**src/rtl/edge_counter.sv**
```systemverilog
// rtl/edge_counter.sv - saturating rising-edge counter for one watched channel
//
// Purpose : counts 0->1 transitions of din while en is high, saturating at
//           all-ones. Keeps its own registered copy of din as edge history.
// Ports   : clk   - clock, rising edge
//           rst_n - asynchronous active-low reset (count and history to 0)
//           clr   - synchronous clear of count; history reloads from din
//           en    - count enable (high while the run is active)
//           din   - watched signal, synchronous to clk
//           count - registered edge count [EDGE_W-1:0]

module edge_counter #(
   parameter int EDGE_W = 16
) (
   input  logic              clk,
   input  logic              rst_n,
   input  logic              clr,
   input  logic              en,
   input  logic              din,
   output logic [EDGE_W-1:0] count
);

   localparam logic [EDGE_W-1:0] LP_ONE = 1;
   localparam logic [EDGE_W-1:0] LP_MAX = '1;

   logic              r_prev;
   logic [EDGE_W-1:0] r_count;
   logic              w_rise;
   logic              w_sat;

   assign w_rise = din && !r_prev;
   assign w_sat  = (r_count == LP_MAX);

   always_ff @(posedge clk or negedge rst_n) begin
      if (!rst_n) begin
         r_prev  <= 1'b0;
         r_count <= '0;
      end else begin
         // History follows din every cycle; on clr this is what keeps a
         // level already high at start from looking like a fresh edge.
         r_prev <= din;
         if (clr) begin
            r_count <= '0;
         end else if (en && w_rise && !w_sat) begin
            r_count <= r_count + LP_ONE;
         end
      end
   end

   assign count = r_count;

endmodule

```
**config.mk**
```make
export PLATFORM = ihp-sg13g2
export DESIGN_NAME = edge_counter
export DESIGN_NICKNAME = d
export VERILOG_FILES = /design/src/rtl/edge_counter.sv
export SDC_FILE = /design/constraint.sdc
export NUM_CORES = 1
export LEC_CHECK = 0
export BUFFER_PORTS_ARGS = -buffer_cell sg13g2_buf_2
export CAP_MARGIN = 20
export CORE_AREA = 25 25 88 91
export CTS_BUF_LIST = sg13g2_buf_4
export DETAILED_ROUTE_END_ITERATION = 10
export DIE_AREA = 0 0 113 116
export HOLD_SLACK_MARGIN = 0.08
export PLACE_DENSITY = 0.75
export SLEW_MARGIN = 30
export SYNTH_ARGS = -nofsm -noshare
export SYNTH_HDL_FRONTEND = slang
export SYNTH_SLANG_ARGS = --single-unit
```
**constraint.sdc**
```tcl
create_clock -name clk -period 1.4 [get_ports clk]
set_input_delay 0.28 -clock clk [delete_from_list [all_inputs] [get_ports clk]]
set_output_delay 0.28 -clock clk [all_outputs]
set_load 0.1 [all_outputs]
```
== Word level (Yosys, flattened, before mapping) ==
Index checks and enable logic that the tools add are counted.

* Register bits: 17
* Input port bits: 5
* Word-level logic and storage cells: 12

* $add $sub $neg: 1
* Equality and inequality tests: 1
* Multiplexer cells: 2
* Reductions and logical operators: 6

{| class="wikitable"
|+ Operators by type and width
! operator !! number
|-
| two-way mux 16 bit || 2
|-
| adder 16 x 1 -> 16 bit, second input constant || 1
|-
| == test 16 bit, second input constant || 1
|-
| logical AND 1 bit || 3
|-
| logical NOT 1 bit || 2
|-
| nonzero test 2 bit || 1
|}

== Logic depth before layout (Yosys ltp) ==
Gate-level depths: netlist (run 1).

* Depth after elaboration: 6
* Gate-level depth with buffers: 6
* Mapped depth without buffers: 4

== Least setup slack after synthesis (run 1) ==
Ideal clock, no wire load.

* Path kind: reg2reg
* Start point: register r_count[0], in the netlist count[0]
* End point: register r_count[10], in the netlist count[10]
* Library setup time: 122 ps
* Data arrival time: 1475 ps
* Required time: 1278 ps
* Setup slack: -197 ps
* Stages on the path, launching flop included: 6
* Buffers on the path: 1
* Cell sequence: dfrbpq_1 > nand4_1 > or3_1 > buf_2 > nor4_2 > mux2_1

* Longest elaborated chain between the ends: 4
* Elaborated cells on any way between the ends: 7
* Those cells by class: add/sub (1); eq/ne (1); mux (2); reduce/logical (3)

{| class="wikitable"
|+ Ends and longest elaborated chain
! what !! line !! RTL
|-
| from (decl) || 27 || <nowiki>logic [EDGE_W-1:0] r_count;</nowiki>
|-
| from (signal assigned) || 45 || <nowiki>r_count <= r_count + LP_ONE;</nowiki>
|-
| branches (longest 4 deep; another with adder 16 x 1 -> 16 bit) || - ||
|}

Parallel ways; which one is timed is not known. The select of a mux whose other input is x is not followed.
A chain may end at the register's enable or synchronous reset.

== Worst setup path in the final report (run 1) ==
* Start point: register r_count[8], in the netlist count[8]
* End point: register r_count[9], in the netlist count[9]

The elaborated chain is that of the path after synthesis.

==> results of run 1 <==
## cells by family (layout without fill, tap and decap cells)
family | count (synthesis) | after routing | share of synthesized area
flops | 17 | 17 | 0.5100
compound gates | 19 | 19 | 0.1089
simple gates | 49 | 49 | 0.3033
buf+inv | 12 | 45 | 0.04444
mux | 3 | 3 | 0.03333
## power by group through the flow
stage	combinational, W	clock (W)	sequential (W)
final	0.0000297	0.000254	0.000661
after global routing	0.0000332	0.000283	0.000661
after CTS	0.0000302	0.000260	0.000661
after detailed placement	0.0000300	0	0.000669
after global placement	0.0000290	0	0.000669
after floorplan	0.00000734	0	0.000675
## final timing paths
kind                                       from                    end  slack (ns)  depth (start not counted)
max                        count[8]$_DFFE_PN0P_   count[9]$_DFFE_PN0P_        0.20                          5
min                                         din       r_prev$_DFF_PN0_        0.19                          1
max reg2reg                count[8]$_DFFE_PN0P_   count[9]$_DFFE_PN0P_        0.20                          5
min reg2reg                count[3]$_DFFE_PN0P_   count[3]$_DFFE_PN0P_        0.30                          2
max in group asynchronous                 rst_n  count[12]$_DFFE_PN0P_        0.84                          2
min in group asynchronous                 rst_n   count[5]$_DFFE_PN0P_        0.26                          1
## cells in the final DEF, fill, tap and decap left out
cell type  count
nand3b_1       1
buf_1          8
nor2b_1        4
a221oi_1       1
nor2_1        11
a21oi_1       13
inv_1         12
nand2_1        4
dfrbpq_2       8
or3_1          1
or4_2          1
nand3_1        3
nand4_1        4
dfrbpq_1       9
nor4_1         2
buf_2         20
o21ai_1        5
nor3_1         9
or2_1          1
mux2_1         3
nor4_2         1
and3_1         1
buf_4          5
and4_1         3
or3_2          1
nor3_2         2
## critical path, delay by kind of cell, from the launching register on
family | cells | cell delay [ns]
flops | 1 | 0.23
buf+inv | 1 | 0.19
mux | 1 | 0.14
simple gates | 3 | 0.54
## metal layers
metal / wire length [um] / vias up
Metal5: 0 / -
Metal4: 47 / 0
Metal3: 1290 / 16
Metal2: 1894 / 349
Metal1: - / 436
## sequential cells by signal, indices dropped and copies added (netlist names)
signal	flops
count	16
r_prev	1
## stage by stage
stage,worst slack (ns),instances
finish,0.1965,133
global route,0.05010,133
CTS,0.1909,133
detailed placement,0.1533,125
global placement,0.2184,125
floorplan,0.001505,100
## layout make-up
class                      instances  area [um2]
multi-input combinational         71       727.6
clock inverter                     3       16.33
inverter                           9       48.99
fill                             247        2058
clock buffer                       5       72.58
sequential                        17       847.3
timing repair buffer              28       239.5
==> summary.md, run 1 <==
| Metric | Value |
|---|---|
| CP max stage delay | 0.24 ns |
| VDD IR-drop max | 2537 uV |
| Share of layout cells above drive strength 1 | 0.2857 |
| Fin crit period | 1.204 ns |
| Slew margin rel. | 0.8720 |
| GPL Wtd Cong | 0.5011 |
| Metal4 Use GR | 0 |
| WL final | 3.232 mm |
| # setup viols final | 0 |
| Worst path slowest cell | nand4_1 |
| Seq cells post-synth | 17 |
| Clock Skews | 0.004106 ns |
| Post-CTS sizing | 0 |
| Reg clk slew, reported paths | 0.04 ns |
| Die H | 116 um |
| Row count | 17 |
| Antenna Nets Post-Route | 0 |
| Combinational share of power | 0.031 |
| Status | completed |
| Root buffer cell | buf_4 |
| Tot GR Track Use | 0.03742 |
| Final hold violations | 0 |
| Fin util | 0.4869 |
| Max Buffers Root-to-Sink | 2 |
| First-pass GRT wire length | 5.364 mm |
| 1st-iter DRT viols | 100 |
| Metal2 global-route usage | 0.1041 |
| Critical Path Fanout Max | 6 |
| Register area share after synthesis | 0.5100 |
| RSZ-0062 raised after global routing | no |
| Syn Std Cell Area | 1633 um2 |
| Initial antenna violation count | 0 |
| Slew @ Worst Pin | 0.3209 ns |
| Clk pwr share | 0.268 |
| Port bufs | 20 |
| YS warnings | 1 |
| Hold slack | 0.1900 ns |
| Placed Area | 1863 um2 |
| List of most frequent post-synthesis cells | 17 x dfrbpq_1, 13 x a21oi_1, 11 x nor2_1, 9 x inv_1, 9 x nor3_1 |
| Vias in the first global route | 817 |
| Metal3 Track Usage GR | 0.05095 |
| Top-count cell post-synth | dfrbpq_1 |
| CTS Sinks | 17 |
| CP arrival | 1.27 ns |
| Setup TNS | 0 ns |
| Synth area leaders | dfrbpq_1 51%, a21oi_1 7.2%, nor3_1 5.0%, nor2_1 4.9%, mux2_1 3.3% |
| CTS tree | built |
| Remaining global-route overflow | 0 |
| TritonRoute pass-1 iters | 4 |
| Total Power | 0.0009444 W |
| Avg Cell Area, Syn | 16.33 um2 |
| CP cell instances | nand4_1 -> nor3_2 -> buf_1 -> nor3_1 -> mux2_1 |
| CTS H-tree depth | 2 |
| Area of the die | 13110 um2 |
| Final design area excluding fillers | 1952 um2 |
| Psw | 0.0001396 W |
| Syn nets | 105 |
| Total CTS buffers | 5 |
| Area leader, netlist | dfrbpq_1 |
| Final period util | 0.8597 |
| Crit path required time | 1.47 ns |
| Pint | 0.0008047 W |
| Switching Share | 0.1478 |
| GR peak layer | Metal2 |
| Setup bufs post-CTS | 0 |
| CP Launch Type | flip-flop |
| Die X | 113 um |
| Post-DP HPWL | 2.501 mm |
| Antenna cell count | 0 |
| Max-Cap Viols | 0 |
| Achievable Freq | 0.8309 GHz |
| HP Class | input port to flip-flop |
| N_taps | 0 |
| Worst-Skew Late Latency | 0.19 ns |
| Largest net degree at the start of global routing | 9 |
| Cell variety after synth | 24 |
| Power per Cell Area | 483.7 nW/um2 |
| Setup crit end kind | flip-flop |
| Top-area cell type share of the netlist area | 0.5100 |
| Hold-fix buffers, CTS | 0 |
| Vias/cell | 6.023 |
| Max-fanout violation count | 0 |
| Pins Over Slew Limit | 0 |
| Area growth syn-to-layout | 19.56% |
| Type of the worst setup path | flip-flop to flip-flop |
| Initial Util | 0.4072 |
| Vias after detailed routing | 801 |
| Leakage Power | 135.2 nW |
| Post-Syn Instances | 100 |
| Predominant post-synthesis flop cell | dfrbpq_1 |
| Drt wl/cell | 24.30 um |
| # IOs | 21 |
| Final nets | 137 |
| # DRC | 0 |
| Flop pwr share | 0.700 |
| Core Area | 4010 um2 |
Power figures use the tool's default switching activity.
==> run 2, diff against run 1 <==
Settings changed: PLACE_DENSITY 0.75 to 0.67.
==> summary.md, run 2 (synthesized netlist as in run 1, its figures left out) <==
| Metric | Value |
|---|---|
| Critical Path Fanout Max | 6 (unchanged) |
| Antenna Nets Post-Route | 0 (unchanged) |
| CTS tree | built |
| Max-Cap Viols | 0 (unchanged) |
| R2R Setup Slk | 0.20 ns (about the same) |
| # DRC | 0 (unchanged) |
| Largest net degree at the start of global routing | 9 (unchanged) |
| Die H | 116 um (unchanged) |
| Port bufs | 20 (unchanged) |
| Post-DP HPWL | 2.616 mm (+4.6%) |
| Setup bufs post-CTS | 0 (unchanged) |
| Final hold violations | 0 (unchanged) |
| Most frequent cells in the layout | 20 x buf_2, 13 x a21oi_1, 12 x inv_1, 11 x nor2_1 |
| WL final | 3.183 mm (-1.5%) |
| Worst-Skew Late Latency | 0.18 ns (about the same) |
| # placed instances | 125 (unchanged) |
| RSZ-0062 raised after global routing | no |
| Hold slack | 0.1957 ns (+0.005708 ns) |
| Final design area excluding fillers | 1952 um2 (unchanged) |
| Row count | 17 (unchanged) |
| Type of the worst setup path | flip-flop to flip-flop |
| Hold-fix buffers, CTS | 0 (unchanged) |
| Clock Skews | 0.002812 ns (-0.001294 ns) |
| Area growth syn-to-layout | 19.56% (unchanged) |
| Slew @ Worst Pin | 0.3239 ns (+0.003030 ns) |
| Fin crit period | 1.201 ns (-0.002573 ns) |
| Root buffer cell | buf_4 |
| Placed Area | 1863 um2 (unchanged) |
| Max Buffers Root-to-Sink | 2 (unchanged) |
| Remaining global-route overflow | 0 (unchanged) |
| Power per Cell Area | 481.8 nW/um2 (-0.40%) |
| GPL Wtd Cong | 0.4916 (-1.9%) |
| Pins Over Slew Limit | 0 (unchanged) |
| Core Area | 4010 um2 (unchanged) |
| Drt wl/cell | 23.93 um (-1.5%) |
| Tot GR Track Use | 0.03483 (-0.002583) |
| Post-CTS sizing | 0 (unchanged) |
| CTS H-tree depth | 2 (unchanged) |
| CP arrival | 1.27 ns (about the same) |
| Setup TNS | 0 ns (unchanged) |
| Vias after detailed routing | 773 (-3.5%) |
| Antenna cell count | 0 (unchanged) |
| Final nets | 137 (unchanged) |
| # IOs | 21 (unchanged) |
| VDD IR-drop max | 4889 uV (+93%) |
| Initial antenna violation count | 0 (unchanged) |
| Crit path required time | 1.47 ns (about the same) |
| Area of the die | 13110 um2 (unchanged) |
| Worst r2r path cells | 5 (unchanged) |
| N_taps | 0 (unchanged) |
| Total Power | 0.0009406 W (-0.40%) |
| Achievable Freq | 0.8327 GHz (+0.21%) |
| Status | completed |
| Vias in the first global route | 798 (-2.3%) |
| Share of layout cells above drive strength 1 | 0.2857 (unchanged) |
| Vias/cell | 5.812 (-3.5%) |
| Final std cells w/o fill | 133 (unchanged) |
| Max FFs per register | 16 (unchanged) |
| Max-fanout violation count | 0 (unchanged) |
| Reg2reg start | count[8]$_DFFE_PN0P_ |
| Final period util | 0.8578 (-0.001838) |
| Reg clk slew, reported paths | 0.04 ns (about the same) |
| CP Launch Type | flip-flop |
| HP Class | input port to flip-flop |
| CTS Sinks | 17 (unchanged) |
| Die X | 113 um (unchanged) |
| Min-Delay Path Depth | 1 (unchanged) |
| Leading cell type in the layout, fill and taps excluded | buf_2 |
| 1st-iter DRT viols | 93 (-7.0%) |
| First-pass GRT wire length | 4.939 mm (-7.9%) |
| Slew margin rel. | 0.8708 (-0.001209) |
| Leakage Power | 130.9 nW (-3.2%) |
| Fill cells | 262 (+6.1%) |
| Total CTS buffers | 5 (unchanged) |
| Hold endpoint | r_prev$_DFF_PN0_ |
| Hold_sp | din |
| # setup viols final | 0 (unchanged) |
| Reg2Reg Capture Point | count[9]$_DFFE_PN0P_ |
| Setup crit end kind | flip-flop |
| TritonRoute pass-1 iters | 4 (unchanged) |
| Initial Util | 0.4072 (unchanged) |
==> run 2: cell counts in the layout (fill, tap and decap cells not counted) <==
Identical to the previous run, type by type.
==> run 2: stage by stage <==
step                  util  setup WS, ns
finish              0.4869        0.1990
CTS                 0.4869        0.1872
detailed placement  0.4647        0.1900
floorplan                -      0.001505
global placement    0.4647        0.2174
global route        0.4869       0.07826
==> run 2: critical path, stage by stage (launching register included) <==
cell and delay, ns:
dfrbpq_1 0.22, nand4_1 0.23, nor3_2 0.22, buf_1 0.19, nor3_1 0.08, mux2_1 0.14
==> run 2: metal layers <==
metal / GRT usage / vias up / routed length (um)
Metal1: - / 435 / -
Metal2: 0.09177 / 327 / 1925
Metal3: 0.05151 / 11 / 1205
Metal4: 0 / 0 / 52
Metal5: 0 / - / 0
==> run 2: report_power, final <==
part | internal [W] | switching [W]
clock | 0.000137 | 0.000112
combinational | 0.00000771 | 0.0000224
sequential | 0.000660 | 0.00000177
total | 0.000805 | 0.000136
==> run 2: final cells by class <==
cell class                      instances  area [um2]  area share
Clock buffer                            5       72.58     0.03717
Clock inverter                          3       16.33    0.008364
Inverter                                9       48.99     0.02509
Multi-Input combinational cell         71       727.6      0.3727
Sequential cell                        17       847.3      0.4340
Timing Repair Buffer                   28       239.5      0.1227
==> run 2: how the worst max path moves through the flow <==
stage,start,endpoint,slack (ns),depth (start not counted)
6_report,count[8]$_DFFE_PN0P_,count[9]$_DFFE_PN0P_,0.20,5
5_1_grt,count[8]$_DFFE_PN0P_,count[9]$_DFFE_PN0P_,0.08,5
4_1_cts,count[8]$_DFFE_PN0P_,count[9]$_DFFE_PN0P_,0.19,5
3_5_place_dp,en,count[14]$_DFFE_PN0P_,0.19,6
3_3_place_gp,en,count[14]$_DFFE_PN0P_,0.22,6
2_1_floorplan,count[8]$_DFFE_PN0P_,count[12]$_DFFE_PN0P_,0.002,4
==> run 3, diff against run 2 <==
Settings changed: ABC_AREA from default to 1, CORE_AREA 25 25 88 91 to default, CORE_MARGIN from default to 25, CORE_UTILIZATION from default to 43, DIE_AREA 0 0 113 116 to default, PLACE_DENSITY 0.67 to 0.68.
==> summary.md, run 3 <==
| Metric | Value |
|---|---|
| Achievable Freq | 0.6634 GHz (-20%) |
| Register area | 843.7 um2 (-0.43%) |
| VDD IR-drop max | 5592 uV (+14%) |
| N_taps | 0 (unchanged) |
| Max Buffers Root-to-Sink | 2 (unchanged) |
| Leading cell type in the layout, fill and taps excluded | nand2_1 |
| YS warnings | 1 (unchanged) |
| CP endpoint | count[9]$_DFFE_PN0P_ |
| HP Class | input port to flip-flop |
| List of most frequent post-synthesis cells | 34 x nand2_1, 19 x nor2_1, 17 x dfrbpq_1, 16 x inv_1, 16 x nand3_1 |
| Share of layout cells above drive strength 1 | 0.2772 (-0.008540) |
| Synth area leaders | dfrbpq_1 47%, nand2_1 14%, nand3_1 8.3%, nor2_1 7.9%, nor3_1 7.2% |
| Vias in the first global route | 957 (+20%) |
| Top-count cell post-synth | nand2_1 |
| Die X | 113.9 um (+0.81%) |
| Die H | 113.9 um (-1.8%) |
| Tot GR Track Use | 0.04106 (+0.006230) |
| Area leader, netlist | dfrbpq_1 |
| Power per Cell Area | 434.7 nW/um2 (-9.8%) |
| Worst r2r path cells | 12 (+7) |
| Fin crit period | 1.507 ns (+0.3065 ns) |
| Final hold violations | 0 (unchanged) |
| Clock Skews | 0.002081 ns (-0.0007304 ns) |
| Setup ws final | -0.1075 ns (-0.3065 ns) |
| Status | finished with violations |
| Compound-Gate Fraction of Synth Area | 0.005165 (-0.1037) |
| Initial Util | 0.4583 (+0.05109) |
| Avg Cell Area, Syn | 13.31 um2 (-19%) |
| TritonRoute pass-1 iters | 4 (unchanged) |
| GPL Wtd Cong | 0.4980 (+1.3%) |
| Pins Over Slew Limit | 0 (unchanged) |
| Largest net degree at the start of global routing | 9 (unchanged) |
| Failing checks | negative setup slack |
| CP Launch Point | count[0]$_DFFE_PN0P_ |
| Remaining global-route overflow | 0 (unchanged) |
| RSZ-0062 raised after global routing | yes |
| Row count | 16 (-1) |
| XOR/XNOR Fraction of Synth Area | 0 (unchanged) |
| CP arrival | 1.58 ns (+0.31 ns) |
| Fin util | 0.5919 (+0.1050) |
| CTS H-tree depth | 2 (unchanged) |
| Predominant post-synthesis flop cell | dfrbpq_1 |
| Area growth syn-to-layout | 29.13% |
| Syn Std Cell Area | 1756 um2 (+7.6%) |
| Type of the worst setup path | flip-flop to flip-flop |
| # DRC | 0 (unchanged) |
| Vias after detailed routing | 967 (+25%) |
| Crit path required time | 1.47 ns (about the same) |
| Mux cell area share after synthesis | 0 (-0.03333) |
| Hold-fix buffers, CTS | 0 (unchanged) |
| Core Area | 3832 um2 (-4.4%) |
| R2R Setup Slk | -0.11 ns (-0.31 ns) |
| Register area share after synthesis | 0.4742 (-0.03583) |
| Reg2Reg Capture Point | count[9]$_DFFE_PN0P_ |
| Final nets | 188 (+37%) |
| Area of the die | 12980 um2 (-1.0%) |
| Slew margin rel. | 0.9056 (+0.03475) |
| CTS tree | built |
| Critical Path Fanout Max | 4 (-2) |
| 1st-iter DRT viols | 89 (-4.3%) |
| First-pass GRT wire length | 5.608 mm (+14%) |
| Vias/cell | 5.255 (-9.6%) |
| Total CTS buffers | 5 (unchanged) |
| Initial antenna violation count | 0 (unchanged) |
| Multi-input gate area | 823.7 um2 (+13%) |
| Post-synthesis simple-gate area fraction | 0.4452 (+0.1419) |
| Root buffer cell | buf_4 |
| Setup crit end kind | flip-flop |
| Setup TNS | -1.279 ns (-1.279 ns) |
| CTS Sinks | 17 (unchanged) |
| Top-area cell type share of the netlist area | 0.4742 (-0.03583) |
| Port bufs | 20 (unchanged) |
| Max FFs per register | 16 (unchanged) |
| Fill cells | 225 (-14%) |
| Worst-Skew Late Latency | 0.19 ns (about the same) |
| Max-fanout violation count | 0 (unchanged) |
| Reg clk slew, reported paths | 0.04 ns (about the same) |
| Reg2reg start | count[0]$_DFFE_PN0P_ |
| WL final | 3.579 mm (+12%) |
| Post-DP HPWL | 2.742 mm (+4.8%) |
| CP Launch Type | flip-flop |
| Most frequent cells in the layout | 28 x nand2_1, 24 x buf_2, 23 x buf_1, 19 x nor2_1, 18 x inv_1 |
| Cell variety after synth | 14 (-42%) |
| Slew @ Worst Pin | 0.2368 ns (-0.08713 ns) |
| Drt wl/cell | 19.45 um (-19%) |
| Syn nets | 137 (+30%) |
| Post-Syn Instances | 132 (+32%) |
| Seq cells post-synth | 17 (unchanged) |
| # setup viols final | 15 (+15) |
| Max-Cap Viols | 0 (unchanged) |
| Final period util | 1.077 (+0.2189) |
| Antenna Nets Post-Route | 0 (unchanged) |
| # IOs | 21 (unchanged) |
| Largest family of logic cells by synthesized area | simple AND/OR/NAND/NOR gates |
| Leakage Power | 106.5 nW (-19%) |
| Antenna cell count | 0 (unchanged) |
## run 3: worst min path at each step
| stage | start | to | slack [ns] | depth (start not counted) |
|---|---|---|---|---|
| after floorplan | din | r_prev$_DFF_PN0_ | 0.31 | 0 |
| after global placement | count[15]$_DFFE_PN0P_ | count[15]$_DFFE_PN0P_ | 0.29 | 2 |
| after detailed placement | count[15]$_DFFE_PN0P_ | count[15]$_DFFE_PN0P_ | 0.29 | 2 |
| after CTS | din | r_prev$_DFF_PN0_ | 0.18 | 1 |
| after global routing | din | r_prev$_DFF_PN0_ | 0.17 | 1 |
| final | din | r_prev$_DFF_PN0_ | 0.18 | 1 |
## run 3: what timing repair did
action / in CTS / in global routing
gates resized for setup: 1 / 9
pin swaps: 0 / 1
endpoints found under the setup margin: 15 / 16
setup buffers: 3 / 4
## run 3: metrics by stage
step / worst slack (ns) / power (W) / hold slack [ns] / area [um2] / instances
3_5_place_dp: -0.04236 / 0.0007364 / 0.2895 / 2087 / 170
5_1_grt: -0.2454 / 0.001021 / 0.1744 / 2268 / 184
4_1_cts: -0.04807 / 0.0009888 / 0.1796 / 2199 / 181
2_1_floorplan: -0.3978 / 0.0007098 / 0.3122 / 1767 / 132
3_3_place_gp: 0.04025 / 0.0007361 / 0.2917 / 2087 / 170
6_report: -0.1075 / 0.0009858 / 0.1831 / 2268 / 184
## run 3: layout make-up
cell class	count	area share
sequential	17	0.3720
multi-input combinational	94	0.3632
inverter	16	0.03920
timing repair buffer	49	0.1864
clock inverter	3	0.007200
clock buffer	5	0.03200
## run 3: routing by layer
metal	vias up	wire (um)	global-route usage
Metal4	0	94	0.001494
Metal1	540	-	-
Metal5	-	0	0
Metal2	412	1988	0.1072
Metal3	15	1496	0.06106
## run 3: logic make-up after synthesis
group | count (synthesis)
AOI/OAI and AO/OA | 1
buffers and inverters | 21
DFF | 17
and+or+nand+nor | 93
## run 3: critical path: stages (launching register included)
cell,delay [ns]
dfrbpq_2,0.19
nand2_2,0.06
nor3_2,0.09
nand4_1,0.15
nor3_2,0.11
nand4_1,0.17
nor3_2,0.12
nand3_1,0.14
nand2_2,0.08
nand2_2,0.08
buf_2,0.10
nand2_1,0.05
nand2_1,0.05
## run 3: where the power goes
group          internal, W  total [W]  switching [W]
Clock             0.000137   0.000253       0.000115
Sequential        0.000663   0.000665     0.00000172
Combinational    0.0000203  0.0000679      0.0000476
Total             0.000821   0.000986       0.000165
